===== src/rtl/csr_pkg.sv =====
// Shared Zicsr definitions for the CSR read-modify-write sequencer:
// funct3 encodings, sequencer states and CSR address field positions.
package csr_pkg;

    localparam logic [2:0] CSRRW  = 3'b001;
    localparam logic [2:0] CSRRS  = 3'b010;
    localparam logic [2:0] CSRRC  = 3'b011;
    localparam logic [2:0] CSRRWI = 3'b101;
    localparam logic [2:0] CSRRSI = 3'b110;
    localparam logic [2:0] CSRRCI = 3'b111;

    // CSR address fields: [11:10]==2'b11 marks a read-only CSR.
    localparam int unsigned CSR_RO_MSB   = 11;
    localparam int unsigned CSR_RO_LSB   = 10;
    localparam int unsigned CSR_PRIV_MSB = 9;
    localparam int unsigned CSR_PRIV_LSB = 8;

    typedef enum logic [1:0] {
        IDLE,
        READ,
        WRITE,
        RESP
    } csr_state_e;

    function automatic logic f3_reserved(input logic [2:0] f3);
        return f3[1:0] == 2'b00;
    endfunction

endpackage


===== src/rtl/csr_rmw_alu.sv =====
// Combinational operand select and RW/RS/RC merge for Zicsr instructions.
module csr_rmw_alu
    import csr_pkg::*;
#(
    parameter int unsigned XLEN = 32
) (
    input  logic [2:0]      funct3,
    input  logic [4:0]      rs1,
    input  logic [XLEN-1:0] rs1_data,
    input  logic [XLEN-1:0] old,
    output logic [XLEN-1:0] new_val
);

    logic [XLEN-1:0] operand;

    always_comb begin
        operand = funct3[2] ? {{(XLEN-5){1'b0}}, rs1} : rs1_data;
        unique case (funct3[1:0])
            2'b01:   new_val = operand;
            2'b10:   new_val = old | operand;
            2'b11:   new_val = old & ~operand;
            default: new_val = old;
        endcase
    end

endmodule


===== src/rtl/csr_rmw_seq.sv =====
// CSR read-modify-write sequencer: reads a CSR, issues one write strobe, returns the old value.
// Optional access checking (resp_illegal port) is enabled by defining CSR_ACCESS_CHECK_EN.
module csr_rmw_seq
    import csr_pkg::*;
#(
    parameter int unsigned XLEN   = 32,
    parameter int unsigned NUM    = 4096,
    parameter int unsigned RD_LAT = 1
) (
    input  logic                    clock,
    input  logic                    reset,
    input  logic                    req_valid,
    output logic                    req_ready,
    input  logic [2:0]              req_funct3,
    input  logic [4:0]              req_rs1,
    input  logic [XLEN-1:0]         req_rs1_data,
    input  logic [$clog2(NUM)-1:0]  req_addr,
    output logic [$clog2(NUM)-1:0]  csr_addr,
    output logic                    csr_s_csr,
    output logic                    csr_s_csrsc,
    output logic [4:0]              csr_rs1,
    output logic [XLEN-1:0]         csr_data_w,
    input  logic [XLEN-1:0]         csr_data_r,
    output logic                    resp_valid,
    input  logic                    resp_ready,
`ifdef CSR_ACCESS_CHECK_EN
    output logic                    resp_illegal,
`endif
    output logic [XLEN-1:0]         resp_rdata
);

    localparam int unsigned AW = $clog2(NUM);
    localparam int unsigned CW = $clog2(RD_LAT + 1);

    csr_state_e      state_q, state_d;
    logic [CW-1:0]   cnt_q, cnt_d;
    logic [2:0]      f3_q, f3_d;
    logic [4:0]      rs1_q, rs1_d;
    logic [XLEN-1:0] rs1_data_q, rs1_data_d;
    logic [AW-1:0]   csr_addr_q, csr_addr_d;
    logic            req_ready_q, req_ready_d;
    logic            resp_valid_q, resp_valid_d;
    logic [XLEN-1:0] resp_rdata_q, resp_rdata_d;
    logic            s_csr_q, s_csr_d;
    logic            s_csrsc_q, s_csrsc_d;
    logic [4:0]      csr_rs1_q, csr_rs1_d;
    logic [XLEN-1:0] data_w_q, data_w_d;
    logic [XLEN-1:0] new_val;
    logic            skip_write;
    logic [XLEN-1:0] rdata_sel;
    logic            accept;

    assign accept = (state_q == IDLE) && req_valid && req_ready_q;

    csr_rmw_alu #(
        .XLEN(XLEN)
    ) u_alu (
        .funct3  (f3_q),
        .rs1     (rs1_q),
        .rs1_data(rs1_data_q),
        .old     (csr_data_r),
        .new_val (new_val)
    );

`ifdef CSR_ACCESS_CHECK_EN
    logic illegal_q, illegal_d;
    logic req_illegal;

    // Read-only CSRs may still be read by set/clear forms with rs1==0.
    assign req_illegal = f3_reserved(req_funct3) ||
                         ((req_addr[CSR_RO_MSB:CSR_RO_LSB] == 2'b11) &&
                          ((req_funct3[1:0] == 2'b01) || (req_rs1 != 5'd0)));
    assign skip_write   = illegal_q;
    assign rdata_sel    = illegal_q ? '0 : csr_data_r;
    assign resp_illegal = illegal_q;

    always_comb begin
        illegal_d = illegal_q;
        if (accept) begin
            illegal_d = req_illegal;
        end else if (state_q == RESP && resp_ready) begin
            illegal_d = 1'b0;
        end
    end

    always_ff @(posedge clock or posedge reset) begin
        if (reset) begin
            illegal_q <= 1'b0;
        end else begin
            illegal_q <= illegal_d;
        end
    end
`else
    assign skip_write = f3_reserved(f3_q);
    assign rdata_sel  = csr_data_r;
`endif

    always_comb begin
        state_d      = state_q;
        cnt_d        = cnt_q;
        f3_d         = f3_q;
        rs1_d        = rs1_q;
        rs1_data_d   = rs1_data_q;
        csr_addr_d   = csr_addr_q;
        req_ready_d  = req_ready_q;
        resp_valid_d = resp_valid_q;
        resp_rdata_d = resp_rdata_q;
        s_csr_d      = s_csr_q;
        s_csrsc_d    = s_csrsc_q;
        csr_rs1_d    = csr_rs1_q;
        data_w_d     = data_w_q;
        unique case (state_q)
            IDLE: begin
                if (accept) begin
                    f3_d        = req_funct3;
                    rs1_d       = req_rs1;
                    rs1_data_d  = req_rs1_data;
                    csr_addr_d  = req_addr;
                    cnt_d       = CW'(RD_LAT);
                    req_ready_d = 1'b0;
                    state_d     = READ;
                end
            end
            READ: begin
                if (cnt_q == '0) begin
                    resp_rdata_d = rdata_sel;
                    if (skip_write) begin
                        resp_valid_d = 1'b1;
                        state_d      = RESP;
                    end else begin
                        s_csr_d   = 1'b1;
                        s_csrsc_d = f3_q[1];
                        csr_rs1_d = rs1_q;
                        data_w_d  = new_val;
                        state_d   = WRITE;
                    end
                end else begin
                    cnt_d = cnt_q - CW'(1);
                end
            end
            WRITE: begin
                s_csr_d      = 1'b0;
                resp_valid_d = 1'b1;
                state_d      = RESP;
            end
            RESP: begin
                if (resp_ready) begin
                    resp_valid_d = 1'b0;
                    req_ready_d  = 1'b1;
                    state_d      = IDLE;
                end
            end
            default: begin
                state_d = IDLE;
            end
        endcase
    end

    always_ff @(posedge clock or posedge reset) begin
        if (reset) begin
            state_q      <= IDLE;
            cnt_q        <= '0;
            f3_q         <= '0;
            rs1_q        <= '0;
            rs1_data_q   <= '0;
            csr_addr_q   <= '0;
            req_ready_q  <= 1'b1;
            resp_valid_q <= 1'b0;
            resp_rdata_q <= '0;
            s_csr_q      <= 1'b0;
            s_csrsc_q    <= 1'b0;
            csr_rs1_q    <= '0;
            data_w_q     <= '0;
        end else begin
            state_q      <= state_d;
            cnt_q        <= cnt_d;
            f3_q         <= f3_d;
            rs1_q        <= rs1_d;
            rs1_data_q   <= rs1_data_d;
            csr_addr_q   <= csr_addr_d;
            req_ready_q  <= req_ready_d;
            resp_valid_q <= resp_valid_d;
            resp_rdata_q <= resp_rdata_d;
            s_csr_q      <= s_csr_d;
            s_csrsc_q    <= s_csrsc_d;
            csr_rs1_q    <= csr_rs1_d;
            data_w_q     <= data_w_d;
        end
    end

    assign req_ready   = req_ready_q;
    assign csr_addr    = csr_addr_q;
    assign csr_s_csr   = s_csr_q;
    assign csr_s_csrsc = s_csrsc_q;
    assign csr_rs1     = csr_rs1_q;
    assign csr_data_w  = data_w_q;
    assign resp_valid  = resp_valid_q;
    assign resp_rdata  = resp_rdata_q;

endmodule

===== config.mk =====
export PLATFORM = asap7
export DESIGN_NAME = csr_rmw_seq
export DESIGN_NICKNAME = d
export VERILOG_FILES = /design/src/rtl/csr_pkg.sv /design/src/rtl/csr_rmw_alu.sv /design/src/rtl/csr_rmw_seq.sv
export SDC_FILE = /design/constraint.sdc
export NUM_CORES = 1
export LEC_CHECK = 0
export BUFFER_PORTS_ARGS = -buffer_cell BUFx2_ASAP7_75t_R
export CAP_MARGIN = 0
export CELL_PAD_IN_SITES_DETAIL_PLACEMENT = 0
export CELL_PAD_IN_SITES_GLOBAL_PLACEMENT = 1
export CORE_MARGIN = 0.5
export CORE_UTILIZATION = 43
export CORNER = TC
export DETAILED_ROUTE_END_ITERATION = 8
export PLACE_DENSITY_LB_ADDON = 0.3
export SYNTH_ARGS = -nofsm -noshare
export SYNTH_HDL_FRONTEND = slang
export SYNTH_SLANG_ARGS = --single-unit

===== constraint.sdc =====
# times in ps, capacitances in fF
create_clock -name clock -period 630 [get_ports clock]
set_input_delay 94.5 -clock clock [delete_from_list [all_inputs] [get_ports clock]]
set_output_delay 94.5 -clock clock [all_outputs]
set_load 2 [all_outputs]

===== asap7_excerpts/config.mk =====
# Excerpt of asap7/config.mk
# A value set with ?= is a default, which the design's own settings replace.
export DONT_USE_CELLS          = *x1p*_ASAP7* *xp*_ASAP7*
export DONT_USE_CELLS          += SDF* ICG*
export MIN_ROUTING_LAYER       ?= M2
export MIN_CLK_ROUTING_LAYER   ?= M4
export MAX_ROUTING_LAYER       ?= M7

===== asap7_excerpts/tech.lef =====
# Excerpt of asap7/lef/asap7_tech_1x_201209.lef
LAYER M1
  TYPE ROUTING ;
  DIRECTION VERTICAL ;
  PITCH 0.036 ;
  WIDTH 0.018 ;
END M1
LAYER M2
  TYPE ROUTING ;
  DIRECTION HORIZONTAL ;
  WIDTH 0.018 ;
  PITCH 0.045 0.036 ;
END M2
LAYER M3
  TYPE ROUTING ;
  DIRECTION VERTICAL ;
  PITCH 0.036 ;
  WIDTH 0.018 ;
END M3
LAYER M4
  TYPE ROUTING ;
  DIRECTION HORIZONTAL ;
  PITCH 0.048 ;
  WIDTH 0.024 ;
END M4
LAYER M5
  TYPE ROUTING ;
  DIRECTION VERTICAL ;
  PITCH 0.048 ;
  WIDTH 0.024 ;
END M5
LAYER M6
  TYPE ROUTING ;
  DIRECTION HORIZONTAL ;
  PITCH 0.064 ;
  WIDTH 0.032 ;
END M6
LAYER M7
  TYPE ROUTING ;
  DIRECTION VERTICAL ;
  PITCH 0.064 ;
  WIDTH 0.032 ;
  TYPE ROUTING ;
  DIRECTION VERTICAL ;
END M7
# Excerpt of asap7/lef/asap7sc7p5t_28_R_1x_220121a.lef
SITE asap7sc7p5t
  CLASS CORE ;
  SIZE 0.054 BY 0.270 ;
END asap7sc7p5t

===== asap7_excerpts/setRC.tcl =====
# Excerpt of asap7/setRC.tcl
# kohm/um and fF/um, for estimates until the routed wires are extracted.
set_layer_rc -layer M2 -resistance 4.62311E-02 -capacitance 1.84542E-01
set_layer_rc -layer M3 -resistance 3.63251E-02 -capacitance 1.53955E-01
set_layer_rc -layer M4 -resistance 2.03083E-02 -capacitance 1.89434E-01
set_layer_rc -layer M5 -resistance 1.93005E-02 -capacitance 1.71593E-01
set_layer_rc -layer M6 -resistance 1.18619E-02 -capacitance 1.76146E-01
set_layer_rc -layer M7 -resistance 1.25311E-02 -capacitance 1.47030E-01
set_wire_rc -signal -resistance 3.23151E-02 -capacitance 1.73323E-01
set_wire_rc -clock -resistance 5.13971E-02 -capacitance 1.44549E-01

===== asap7_excerpts/cells.lib =====
/* An excerpt, not the whole library; the values are those that the flow read. It holds, for a
   selection of cell families, the type with the most total area after synthesis (run 1). It also
   covers part of the worst setup path after layout (run 1). Some of that path's arcs have their
   delay table, in full. Where several tables fit an arc's edges, the slowest sets its delay; tables
   that set no delay on this path are left out. Units and nominal conditions, the same in each file,
   are given once. Other cells, attributes and tables are omitted. */
/* asap7/lib/NLDM/asap7sc7p5t_INVBUF_RVT_TT_nldm_220122.lib.gz */
library (asap7sc7p5t_INVBUF_RVT_TT_nldm_211120) {
  delay_model : table_lookup;
  capacitive_load_unit (1,ff);
  leakage_power_unit : "1pW";
  time_unit : "1ps";
  voltage_unit : "1V";
  nom_temperature : 25;
  nom_voltage : 0.7;
  operating_conditions (PVT_0P7V_25C) {
    process : 1;
    temperature : 25;
    voltage : 0.7;
  }
  lu_table_template (delay_template_7x7_x1) {
    variable_1 : input_net_transition;
    variable_2 : total_output_net_capacitance;
  }
  cell (BUFx3_ASAP7_75t_R) {
    area : 0.08748;
    pin (Y) {
      direction : output;
      function : "A";
      timing () {
        related_pin : "A";
        timing_sense : positive_unate;
        timing_type : combinational;
        cell_fall (delay_template_7x7_x1) {
          index_1 ("5, 10, 20, 40, 80, 160, 320");
          index_2 ("1.44, 2.88, 5.76, 11.52, 23.04, 46.08, 92.16");
          values ( \
            "16.6395, 18.8667, 22.6254, 29.2754, 41.9648, 67.0208, 116.975", \
            "18.3329, 20.5664, 24.3236, 30.9962, 43.6936, 68.7655, 118.733", \
            "22.0225, 24.2364, 27.9728, 34.4761, 47.1618, 72.2073, 122.171", \
            "28.2286, 30.5576, 34.4179, 41.1153, 53.6814, 78.6843, 128.637", \
            "36.802, 39.3076, 43.3931, 50.3196, 63.009, 88.0221, 137.98", \
            "48.5232, 51.374, 55.7983, 62.9923, 75.8811, 100.929, 150.946", \
            "64.3952, 67.6884, 72.6856, 80.5673, 93.6845, 118.575, 168.232" \
          );
        }
      }
    }
    pin (A) {
      direction : input;
      capacitance : 0.62959;
      rise_capacitance : 0.62959;
      fall_capacitance : 0.629566;
    }
  }
}
/* asap7/lib/NLDM/asap7sc7p5t_OA_RVT_TT_nldm_211120.lib.gz */
library (asap7sc7p5t_OA_RVT_TT_nldm_211120) {
  lu_table_template (delay_template_7x7_x1) {
    variable_1 : input_net_transition;
    variable_2 : total_output_net_capacitance;
  }
  cell (OA21x2_ASAP7_75t_R) {
    area : 0.10206;
    leakage_power () {
      value : 177.822;
    }
    pin (Y) {
      direction : output;
      function : "(A1 * B) + (A2 * B)";
      timing () {
        related_pin : "B";
        timing_sense : positive_unate;
        timing_type : combinational;
        when : "(A1 * !A2)";
        cell_rise (delay_template_7x7_x1) {
          index_1 ("5, 10, 20, 40, 80, 160, 320");
          index_2 ("1.44, 2.88, 5.76, 11.52, 23.04, 46.08, 92.16");
          values ( \
            "21.7928, 25.4705, 31.8497, 43.6419, 66.6094, 112.272, 203.448", \
            "22.9436, 26.6196, 33.0126, 44.8115, 67.7867, 113.45, 204.626", \
            "25.2324, 28.9025, 35.2839, 47.0827, 70.0692, 115.737, 206.917", \
            "29.2952, 33.0099, 39.4472, 51.2875, 74.2873, 119.955, 211.137", \
            "35.3927, 39.2085, 45.718, 57.6294, 80.7269, 126.425, 217.599", \
            "43.9124, 47.909, 54.5765, 66.5786, 89.7647, 135.739, 226.766", \
            "55.1543, 59.5648, 66.5564, 78.8002, 101.9, 147.681, 239.123" \
          );
        }
      }
    }
    pin (A1) {
      direction : input;
      capacitance : 0.554684;
      rise_capacitance : 0.547145;
      fall_capacitance : 0.554684;
    }
    pin (A2) {
      direction : input;
      capacitance : 0.584891;
      rise_capacitance : 0.583924;
      fall_capacitance : 0.584891;
    }
    pin (B) {
      direction : input;
      capacitance : 0.572654;
      rise_capacitance : 0.572654;
      fall_capacitance : 0.565111;
    }
  }
}
/* asap7/lib/NLDM/asap7sc7p5t_SEQ_RVT_TT_nldm_220123.lib */
library (asap7sc7p5t_SEQ_RVT_TT_nldm_220123) {
  cell (DFFASRHQNx1_ASAP7_75t_R) {
    area : 0.37908;
    leakage_power () {
      value : 288.555;
    }
    pin (QN) {
      direction : output;
      function : "IQN";
    }
    pin (CLK) {
      direction : input;
      capacitance : 0.462899;
      rise_capacitance : 0.462899;
      fall_capacitance : 0.461096;
    }
    pin (D) {
      direction : input;
      capacitance : 0.561679;
      rise_capacitance : 0.561679;
      fall_capacitance : 0.558755;
    }
    pin (RESETN) {
      direction : input;
      capacitance : 0.73979;
      rise_capacitance : 0.73979;
      fall_capacitance : 0.737324;
    }
    pin (SETN) {
      direction : input;
      capacitance : 1.07945;
      rise_capacitance : 1.07724;
      fall_capacitance : 1.07945;
    }
    ff (IQN,IQNN) {
      clear : "!SETN";
      clocked_on : "CLK";
      next_state : "!D";
      preset : "!RESETN";
    }
  }
}
/* asap7/lib/NLDM/asap7sc7p5t_SIMPLE_RVT_TT_nldm_211120.lib.gz */
library (asap7sc7p5t_SIMPLE_RVT_TT_nldm_211120) {
  cell (NAND2x1_ASAP7_75t_R) {
    area : 0.08748;
    leakage_power () {
      value : 91.2355;
    }
    pin (Y) {
      direction : output;
      function : "(!A) + (!B)";
    }
    pin (A) {
      direction : input;
      capacitance : 0.990183;
      rise_capacitance : 0.990183;
      fall_capacitance : 0.953971;
    }
    pin (B) {
      direction : input;
      capacitance : 0.990331;
      rise_capacitance : 0.988843;
      fall_capacitance : 0.990331;
    }
  }
  cell (OR3x1_ASAP7_75t_R) {
    area : 0.08748;
    leakage_power () {
      value : 98.7865;
    }
    pin (Y) {
      direction : output;
      function : "(A) + (B) + (C)";
    }
    pin (A) {
      direction : input;
      capacitance : 0.591509;
      rise_capacitance : 0.591509;
      fall_capacitance : 0.589412;
    }
    pin (B) {
      direction : input;
      capacitance : 0.553062;
      rise_capacitance : 0.541743;
      fall_capacitance : 0.553062;
    }
    pin (C) {
      direction : input;
      capacitance : 0.553348;
      rise_capacitance : 0.540973;
      fall_capacitance : 0.553348;
    }
  }
}

### The excerpt's cells in the synthesized netlist (run 1)

Instances and area
* DFFASRHQNx1: count 128, area of all instances 48.522 um^2
* OA21x2: count 121, area of all instances 12.349 um^2
* NAND2x1: count 88, area of all instances 7.698 um^2
* OR3x1: count 61, area of all instances 5.336 um^2
* BUFx3: count 6, area of all instances 0.525 um^2
* other types (21): count 232, area of all instances 16.767 um^2
* all cells: count 636, area of all instances 91.198 um^2

### Slew, load and delay along the final worst setup path (run 1)

Loads are pin plus wire capacitance. Wire resistance can move a delay away from a plain table lookup.

* path kind: register -> register
* clock arrival at the launching flip-flop: 82.6 ps

Arc by arc
* DFFASRHQNx1: timing arc CLK to QN, transitions rise to fall, wire delay to the input 0.0 ps, input slew 15.1 ps, fanout 13, output load 13.22 fF, arc delay 110.3 ps, arrival at the output 192.8 ps
* AND2x4: timing arc A to Y, transitions fall to fall, wire delay to the input 1.8 ps, input slew 109.1 ps, fanout 4, output load 2.91 fF, arc delay 45.9 ps, arrival at the output 240.6 ps
* OR3x1: timing arc C to Y, transitions fall to fall, wire delay to the input 0.2 ps, input slew 13.3 ps, fanout 16, output load 12.99 fF, arc delay 71.8 ps, arrival at the output 312.6 ps
* BUFx3: timing arc A to Y, transitions fall to fall, wire delay to the input 3.2 ps, input slew 99.8 ps, fanout 51, output load 47.47 fF, arc delay 83.6 ps, arrival at the output 399.3 ps
* NAND2x1: timing arc B to Y, transitions fall to rise, wire delay to the input 19.3 ps, input slew 137.6 ps, fanout 1, output load 0.75 fF, arc delay 31.2 ps, arrival at the output 449.8 ps
* OA21x2: timing arc B to Y, transitions rise to rise, wire delay to the input 0.1 ps, input slew 33.4 ps, fanout 1, output load 0.68 fF, arc delay 26.0 ps, arrival at the output 475.9 ps

* arrival: 475.9 ps
* required time: 692.2 ps
* setup slack: 216.2 ps

==> flow_summary.json, run 1 <==
{
  "clk_pin_slew_ps": 16,
  "clock_latency_ps": 83,
  "outcome": "finished, final reports clean",
  "grt_pass1_vias": 6115,
  "critPathArrivalTime_ps": 476,
  "firstDrtPassIters": 3,
  "start_util_pct": 44.0,
  "cp_top_family": "simple AND/OR/NAND/NOR gates",
  "postCtsSetupRepairBufs": 0,
  "slew_violations": 0,
  "cts-root-buf": "BUFx4",
  "worstMarginPinSlew_ps": 277,
  "syn_area_um2": 91.2,
  "synth-seq-area-share_pct": 53.2,
  "worstHoldPathType": "primary input to async pin",
  "dp.cells": 1003,
  "slowest_delay_ps": 110,
  "portBuffers": 172,
  "synth_seq_cells": 128,
  "avgSynthCellArea_um2": 0.143,
  "cap_violations": 0,
  "grtUsageTotal_pct": 9.96,
  "cp_max_fo": 51,
  "crit_type": "flip-flop to flip-flop",
  "rows": 53,
  "grt_pass1_wl_um": 3070,
  "postCtsResizedCells": 0,
  "die_w_um": 15.6,
  "ant_nets": 0,
  "drive_gt1_share_pct": 38.5,
  "synth_area_leaders": "DFFASRHQNx1 53%, OA21x2 14%, NAND2x1 8.4%",
  "cts_tree": "done",
  "critPathLaunchType": "flip-flop",
  "gp_congestion": 0.571,
  "fin_nets": 1004,
  "wirelength_um": 1950,
  "crit_slowest_cell": "DFFASRHQNx1",
  "relSlewSlack_pct": 13.5,
  "finalSetupViolCount": 0,
  "numCtsBuffers": 17,
  "synth_area_leader_cell": "DFFASRHQNx1",
  "cp-end-kind": "flip-flop",
  "p_per_area_mw_per_mm2": 12500,
  "leakagePower_nw": 76.6,
  "finalCriticalPeriod_ps": 414,
  "syn2layout_area_growth_pct": 25.3,
  "drt-vias-per-instance": 6.45,
  "drc_errors": 0,
  "cts_buffer_depth": 2,
  "synthCells": 636,
  "fillCellCount": 1165,
  "routedWlPerCell_um": 1.88,
  "path_buf_inv": 1,
  "setup_tns_ps": 0,
  "ctsHoldBuffers": 0,
  "finalCritPeriodShare_pct": 65.7,
  "die_y_um": 15.6,
  "clock_sinks": 128,
  "synth_warnings": 1,
  "ios": 173,
  "diodes": 0,
  "crit_chain": "AND2x4 > OR3x1 > BUFx3 > NAND2x1 > OA21x2",
  "drt_first_iter_violations": 155,
  "core_um2": 207,
  "num_vias": 6672,
  "peakVddDrop_mv": 2.90,
  "instances_no_fill": 1035,
  "grt_max_degree": 105,
  "die_area_um2": 242,
  "hold_viol": 0,
  "final_util_pct": 55.2,
  "fmaxAchievable_mhz": 2420,
  "h-tree-depth": 4,
  "yosys.cell_types.count": 26,
  "overflow": 0,
  "crit_required_ps": 692,
  "rsz0062_at_grt": "no",
  "detailed_place_hpwl_um": 1300,
  "synth_top_area_share_pct": 53.2,
  "fin_skew_ps": 5.10
}
==> area by class of cell <==
type / count / area, µm² / area share [%]
sequential: 128 / 48.5 / 42.5
multi-input combinational: 341 / 33.5 / 29.3
timing repair buffer: 178 / 13.2 / 11.6
tie: 128 / 5.60 / 4.90
inverter: 122 / 5.44 / 4.76
clock buffer: 18 / 3.57 / 3.13
tap: 106 / 3.09 / 2.71
clock inverter: 14 / 1.33 / 1.16
==> stage by stage <==
step                cell area [µm²]  hold slack (ps)  worst slack [ps]  total power, mW
CTS                             114             30.3               226             1.43
finish                          114             20.8               216             1.42
global route                    114             24.5               206             1.48
detailed placement              109             67.8               230             1.19
global placement                109             67.7               236             1.19
floorplan                      96.8             65.5              48.3             1.07
==> layout by cell type (no fill, tap or decap), drive strengths merged <==
cell type | Yosys | final
OAI21 | 5 | 5
OR3 | 61 | 61
NOR2 | 1 | 1
AO22 | 1 | 1
AO32 | 22 | 22
BUF | 44 | 196
INV | 122 | 136
DFFASRHQN | 128 | 128
AO222 | 1 | 1
AO21 | 11 | 11
AOI21 | 7 | 7
NAND2 | 88 | 88
TIEHI | 1 | 128
AND2 | 4 | 4
AO33 | 5 | 5
OR2 | 7 | 7
OA211 | 1 | 1
OA22 | 5 | 5
XOR2 | 1 | 1
OA21 | 121 | 121
==> flip-flops by register name (all words and copies together) (netlist names), 2 cells and up <==
| name | count |
|---|---|
| resp_rdata | 32 |
| state_q | 2 |
| rs1_data_q | 32 |
| rs1_q | 5 |
| f3_q | 3 |
| csr_addr | 12 |
| csr_rs1 | 5 |
| csr_data_w | 32 |
==> kinds of logic after synthesis <==
kind of cell	share of synthesized area (%)
other	0.0480
AND/OR/NAND/NOR	15.5
AO/OA/AOI/OAI	21.0
buffers and inverters	10.1
flip-flops	53.2
XOR/XNOR	0.176
==> metal layers <==
metal  wire length, µm  up-vias  global-route usage, %
M1                   -     2493                      -
M2                 787     3671                   24.1
M3                 909      403                   18.8
M4                 185      105                   3.69
M5                  65        0                   2.75
M6                   0        0                      0
M7                   0        -                      0
==> synthesized netlist by cell type <==
cell type / number
DFFASRHQNx1: 128
OA21x2: 121
INVx1: 120
NAND2x1: 88
OR3x1: 61
BUFx2: 31
AO32x1: 22
AO21x1: 11
AOI21x1: 7
OR2x2: 7
BUFx3: 6
BUFx6f: 6
AO33x2: 5
OA22x2: 5
OAI21x1: 5
AND2x2: 3
AND2x4: 1
AO222x2: 1
AO22x1: 1
BUFx4f: 1
INVx2: 1
INVx4: 1
NOR2x1: 1
OA211x2: 1
TIEHIx1: 1
XOR2x2: 1
==> path summary, 6_finish.rpt <==
kind                                      start                         end  slack, ps  depth (start not counted)
setup / recovery            f3_q[0]$_DFFE_PP0P_  csr_data_w[30]$_DFFE_PP0P_        216                          5
hold / removal                            reset     csr_addr[2]$_DFFE_PP0P_         21                          2
setup reg to reg            f3_q[0]$_DFFE_PP0P_  csr_data_w[30]$_DFFE_PP0P_        216                          5
hold reg to reg            rs1_q[4]$_DFFE_PP0P_      csr_rs1[4]$_DFFE_PP0P_         67                          1
max in group asynchronous                 reset  csr_data_w[25]$_DFFE_PP0P_        470                          3
min in group clock                  req_addr[0]     csr_addr[0]$_DFFE_PP0P_         33                          2
==> report_power, final <==
| group | internal (mW) | switching, mW | total [mW] | leakage (nW) |
|---|---|---|---|---|
| Sequential | 0.425 | 0.0822 | 0.507 | 24.3 |
| Combinational | 0.342 | 0.335 | 0.677 | 45.3 |
| Clock | 0.129 | 0.110 | 0.240 | 6.95 |
| Total | 0.896 | 0.528 | 1.42 | 76.6 |
(Power assumes the default switching activity.)
==> run 2, diff against run 1 <==
--- a/config.mk
+++ b/config.mk
@@ -5,12 +5,13 @@
 export SDC_FILE = /design/constraint.sdc
 export NUM_CORES = 1
 export LEC_CHECK = 0
+export ABC_AREA = 1
 export BUFFER_PORTS_ARGS = -buffer_cell BUFx2_ASAP7_75t_R
 export CAP_MARGIN = 0
 export CELL_PAD_IN_SITES_DETAIL_PLACEMENT = 0
 export CELL_PAD_IN_SITES_GLOBAL_PLACEMENT = 1
 export CORE_MARGIN = 0.5
-export CORE_UTILIZATION = 43
+export CORE_UTILIZATION = 40
 export CORNER = TC
 export DETAILED_ROUTE_END_ITERATION = 8
 export PLACE_DENSITY_LB_ADDON = 0.3
==> constraint.sdc (replaced) <==
# times in ps, capacitances in fF
create_clock -name clock -period 370 [get_ports clock]
set_input_delay 55.5 -clock clock [delete_from_list [all_inputs] [get_ports clock]]
set_output_delay 55.5 -clock clock [all_outputs]
set_load 2 [all_outputs]
==> flow_summary.json, run 2 <==
{
  "detailed_place_hpwl_um": 1420,
  "clock_power_share_pct": 17.1,
  "relSlewSlack_pct": 48.8,
  "postCtsSetupRepairBufs": 0,
  "synth-seq-area-share_pct": 47.4,
  "wl_m3_um": 955,
  "wirelength_um": 2000,
  "synth_area_leader_cell": "DFFASRHQNx1",
  "clock_sinks": 128,
  "wl_m4_um": 168,
  "core_um2": 254,
  "h-tree-depth": 4,
  "cts_buffer_depth": 2,
  "clock_latency_ps": 84,
  "postCtsResizedCells": 0,
  "overflow": 0,
  "ctsHoldBuffers": 53,
  "fin_skew_ps": 5.38,
  "finalCriticalPeriod_ps": 297,
  "drt-vias-per-instance": 5.75,
  "rsz0062_at_grt": "no",
  "setup_tns_ps": 0,
  "cp_max_fo": 34,
  "p_per_area_mw_per_mm2": 19300,
  "synth_warnings": 1,
  "diodes": 0,
  "synthCells": 739,
  "routedWlPerCell_um": 1.64,
  "drc_errors": 0,
  "final_util_pct": 51.6,
  "avgSynthCellArea_um2": 0.138,
  "syn_area_um2": 102,
  "cts-root-buf": "BUFx4",
  "firstDrtPassIters": 3,
  "ys_top_cells_by_count": "187 x NOR2x1, 128 x DFFASRHQNx1, 122 x INVx1",
  "seqPwrFrac_pct": 33.0,
  "critPathArrivalTime_ps": 358,
  "crit_required_ps": 431,
  "ys_async_sr_fraction_pct": 100,
  "synth_seq_cells": 128,
  "worstMarginPinSlew_ps": 164,
  "num_vias": 6998,
  "sw_frac_of_total_pct": 43.3,
  "finalCritPeriodShare_pct": 80.3,
  "synth_area_leaders": "DFFASRHQNx1 47%, NOR2x1 16%, AOI21x1 14%",
  "drive_gt1_share_pct": 28.7,
  "die_area_um2": 289,
  "fmaxAchievable_mhz": 3370,
  "finalSetupViolCount": 0,
  "hold_viol": 0,
  "ys.flop_type": "DFFASRHQNx1",
  "clk_pin_slew_ps": 15,
  "portBuffers": 172,
  "die_y_um": 17.0,
  "synth_top_area_share_pct": 47.4,
  "outcome": "finished, final reports clean",
  "yosys.cell_types.count": 25,
  "ios": 173,
  "gp_congestion": 0.525,
  "slew_violations": 0,
  "drt_first_iter_violations": 162,
  "ant_nets": 0,
  "fin_nets": 1173,
  "critPathLaunchType": "flip-flop",
  "final_cell_mix": "225 x BUFx2, 187 x NOR2x1, 128 x DFFASRHQNx1, 128 x TIEHIx1, 121 x INVx1",
  "rows": 59,
  "start_util_pct": 40.3,
  "numCtsBuffers": 17,
  "synth.most_common_cell": "NOR2x1",
  "leakagePower_nw": 85.8,
  "worstHoldPathType": "primary input to async pin",
  "peakVddDrop_mv": 5.92,
  "drt-m2-wl_um": 818,
  "syn2layout_area_growth_pct": 28.1,
  "crit_type": "flip-flop to flip-flop",
  "combPwrFrac_pct": 49.9,
  "grtUsageTotal_pct": 8.78,
  "p_sw_mw": 1.09,
  "grt_pass1_wl_um": 3200,
  "cap_violations": 0,
  "cts_tree": "done",
  "grt_max_degree": 53,
  "die_w_um": 17.0,
  "cp-end-kind": "flip-flop",
  "intPower_mw": 1.44,
  "grt_pass1_vias": 6615,
  "layout_commonest_cell": "BUFx2"
}
==> run 2: cell types whose count changed after synthesis, sizes merged, moves of 5 or more <==
cell and change:
OR2 +20, NOR2 +187, OA21 -120, AO33 -5
AO21 +23, AO32 -22, NAND2 -64, OA22 -5
OR3 -60, OAI21 +35, AOI21 +112
==> run 2: path summary, 6_finish.rpt <==
check | startpoint | to | slack (ps) | cells past startpoint
setup / recovery | state_q[0]$_DFFE_PP0P_ | rs1_data_q[9]$_DFFE_PP0P_ | 73 | 5
hold / removal | reset | rs1_data_q[27]$_DFFE_PP0P_ | 4 | 3
setup reg to reg | state_q[0]$_DFFE_PP0P_ | rs1_data_q[9]$_DFFE_PP0P_ | 73 | 5
hold reg to reg | rs1_data_q[15]$_DFFE_PP0P_ | rs1_data_q[15]$_DFFE_PP0P_ | 57 | 1
max in group asynchronous | reset | resp_rdata[18]$_DFFE_PP0P_ | 239 | 4
min in group clock | req_addr[0] | csr_addr[0]$_DFFE_PP0P_ | 7 | 4
==> run 2: power groups by stage <==
stage | Sequential, mW | Clock (mW) | Combinational, mW
finish | 0.836 | 0.432 | 1.26
global route | 0.847 | 0.453 | 1.34
CTS | 0.838 | 0.438 | 1.28
detailed placement | 0.847 | 0 | 1.27
global placement | 0.846 | 0 | 1.26
floorplan | 0.819 | 0 | 1.06
==> run 2: final cells by class <==
type / count / area [µm²]
well taps: 118 / 3.44
clock buffers: 20 / 3.98
multi-input cells: 440 / 43.9
clock inverters: 12 / 1.40
repair buffers: 245 / 18.6
flip-flops and latches: 128 / 48.5
inverters: 125 / 5.57
fillers: 1449 / 123
tie cells: 128 / 5.60
==> run 2: worst max-delay path, stage by stage (launching register included) <==
cell         delay, ps
DFFASRHQNx1         88
AND2x2              42
NAND3x2             38
BUFx10              45
NOR2x1              23
AOI21x1             15
==> run 2: kinds of logic after synthesis <==
kind of cell	Yosys count	synth area share, %
other cells	1	0.0428
xor+xnor	1	0.171
buf+inv	170	9.60
flops	128	47.4
compound gates	194	21.1
simple gates	245	21.6
==> run 2: stage by stage <==
stage	setup WS [ps]	power (mW)	instance area, µm²	hold slack (ps)	cells
after floorplan	70.0	1.88	108	55.1	866
after global routing	61.5	2.64	131	2.29	1216
final	72.8	2.53	131	4.02	1216
after CTS	77.5	2.55	131	4.82	1216
after global placement	80.3	2.10	122	56.6	1131
after detailed placement	79.9	2.11	122	57.1	1131
==> run 2: per-layer routing <==
metal / up-vias / share of wire (%) / global-route usage, %
M1: 2817 / - / -
M3: 309 / 48 / 17.2
M2: 3781 / 41 / 20.7
M4: 91 / 8.4 / 3.38
M7: - / 0 / 0
M6: 0 / 0 / 0
M5: 0 / 2.8 / 2.03
==> run 3, diff against run 2 <==
--- a/config.mk
+++ b/config.mk
@@ -5,13 +5,13 @@
 export SDC_FILE = /design/constraint.sdc
 export NUM_CORES = 1
 export LEC_CHECK = 0
-export ABC_AREA = 1
+export ABC_AREA = 0
 export BUFFER_PORTS_ARGS = -buffer_cell BUFx2_ASAP7_75t_R
 export CAP_MARGIN = 0
 export CELL_PAD_IN_SITES_DETAIL_PLACEMENT = 0
 export CELL_PAD_IN_SITES_GLOBAL_PLACEMENT = 1
 export CORE_MARGIN = 0.5
-export CORE_UTILIZATION = 40
+export CORE_UTILIZATION = 39
 export CORNER = TC
 export DETAILED_ROUTE_END_ITERATION = 8
 export PLACE_DENSITY_LB_ADDON = 0.3
==> constraint.sdc (replaced) <==
# times in ps, capacitances in fF
create_clock -name clock -period 256 [get_ports clock]
set_input_delay 38.4 -clock clock [delete_from_list [all_inputs] [get_ports clock]]
set_output_delay 38.4 -clock clock [all_outputs]
set_load 2 [all_outputs]
==> flow_summary.json, run 3 (synthesized netlist as in run 1, its figures left out) <==
{
  "hold_viol": 0,
  "drc_errors": 0,
  "die_w_um": 16.3,
  "crit_required_ps": 319,
  "hold_slack_ps": 4.46,
  "outcome": "complete, but fails checks",
  "num_vias": 7490,
  "dpl_cell_area_um2": 112,
  "routedWlPerCell_um": 1.77,
  "diodes": 0,
  "fillCellCount": 1271,
  "dp_slack_ps": -4.92,
  "slew_violations": 0,
  "worstMarginPinSlew_ps": 127,
  "cts-root-buf": "BUFx4",
  "firstDrtPassIters": 4,
  "numCtsBuffers": 17,
  "relSlewSlack_pct": 60.3,
  "grt_max_degree": 45,
  "sw_frac_of_total_pct": 36.5,
  "syn2layout_area_growth_pct": 40.9,
  "fin_area_um2": 129,
  "setup_tns_ps": -107,
  "fin_skew_ps": 5.71,
  "crit-reg2reg-launch": "f3_q[0]$_DFFE_PP0P_",
  "drt-vias-per-instance": 6.18,
  "cp-end-kind": "flip-flop",
  "finalCriticalPeriod_ps": 269,
  "clock_latency_ps": 84,
  "cp_max_fo": 39,
  "instances_no_fill": 1212,
  "p_per_area_mw_per_mm2": 28500,
  "cts_buffer_depth": 2,
  "rrSetupSlack_ps": -13,
  "final_cell_mix": "311 x BUFx2, 128 x DFFASRHQNx1, 128 x TIEHIx1",
  "fin_nets": 1175,
  "clk_pin_slew_ps": 16,
  "rows": 56,
  "dp.cells": 1037,
  "rsz0062_at_grt": "yes",
  "grt_pass1_wl_um": 3400,
  "layout_commonest_cell": "BUFx2",
  "leakagePower_nw": 92.3,
  "crit_end": "csr_data_w[17]$_DFFE_PP0P_",
  "cap_violations": 0,
  "reg2reg_depth": 5,
  "die_y_um": 16.3,
  "ant_nets": 0,
  "worst_r2r_endpoint": "csr_data_w[17]$_DFFE_PP0P_",
  "finalCritPeriodShare_pct": 105,
  "post-route-worst-setup-slack_ps": -13.3,
  "gp_congestion": 0.562,
  "drive_gt1_share_pct": 48.4,
  "grtUsageTotal_pct": 10.1,
  "overflow": 0,
  "violations": "setup timing",
  "finalSetupViolCount": 12,
  "crit_start": "f3_q[0]$_DFFE_PP0P_",
  "die_area_um2": 265,
  "worstHoldPathType": "primary input to async pin",
  "cts_tree": "done",
  "portBuffers": 172,
  "start_util_pct": 39.6,
  "clock_sinks": 128,
  "ios": 173,
  "h-tree-depth": 4,
  "critPathLaunchType": "flip-flop",
  "wirelength_um": 2150,
  "seqPwrFrac_pct": 33.7,
  "critPathArrivalTime_ps": 332,
  "combPwrFrac_pct": 49.6,
  "fmaxAchievable_mhz": 3710,
  "clock_power_share_pct": 16.6,
  "peakVddDrop_mv": 9.36,
  "drt_first_iter_violations": 142,
  "grt_pass1_vias": 6930,
  "intPower_mw": 2.32,
  "p_sw_mw": 1.34,
  "core_um2": 230,
  "detailed_place_hpwl_um": 1500,
  "crit_type": "flip-flop to flip-flop"
}
==> run 3: critical path: stages (launching register included) <==
cell,delay [ps]
DFFASRHQNx1,74
AND2x4,31
OR3x1,38
BUFx10,35
NAND2x1,24
OA21x2,24
==> run 3: worst min path at each step <==
stage          cells past startpoint                         end  slack [ps]
3_5_place_dp                       2        rs1_q[2]$_DFFE_PP0P_          66
2_1_floorplan                      1     csr_addr[0]$_DFFE_PP0P_          49
3_3_place_gp                       2     csr_addr[8]$_DFFE_PP0P_          65
5_1_grt                            4       req_ready$_DFFE_PP1P_         0.8
6_report                           4  rs1_data_q[26]$_DFFE_PP0P_           4
4_1_cts                            3  resp_rdata[27]$_DFFE_PP0P_         0.5
==> run 3: through the flow <==
step                      power, mW  util (%)
after floorplan                2.62         -
after global placement         3.00      48.9
after detailed placement       3.01      48.9
after CTS                      3.66      55.5
after global routing           3.80      55.8
final                          3.66      55.8
==> run 3: timing repair <==
action,CTS,global route
gates resized for setup,1,8
endpoints found under the setup margin,54,30
setup buffers,2,1
hold buffers,135,5
pin swaps,0,0
endpoints found under the hold margin,127,10
==> run 3: power by group through the flow <==
stage / Clock, mW / Sequential, mW / Combinational, mW
global placement: 0 / 1.25 / 1.75
finish: 0.609 / 1.23 / 1.82
global route: 0.636 / 1.25 / 1.91
CTS: 0.615 / 1.23 / 1.81
floorplan: 0 / 1.22 / 1.40
detailed placement: 0 / 1.24 / 1.76
==> run 3: area by class of cell <==
cell class              count  area (µm²)  area share, %
flip-flops and latches    128        48.5           37.8
multi-input cells         341        33.6           26.2
repair buffers            349        26.8           20.9
tie cells                 128        5.60           4.36
inverters                 122        5.45           4.24
clock buffers              19        3.78           2.94
well taps                 112        3.27           2.54
clock inverters            13        1.46           1.13
==> run 3: per-layer routing <==
layer	vias to the layer above	share of wire [%]	GRT usage, %	wire (µm)
M7	-	0	0	0
M6	0	0	0	0
M5	0	2.7	2.47	57
M4	99	8.5	3.17	183
M3	439	49	19.9	1050
M2	4117	40	24.4	860
M1	2835	-	-	-
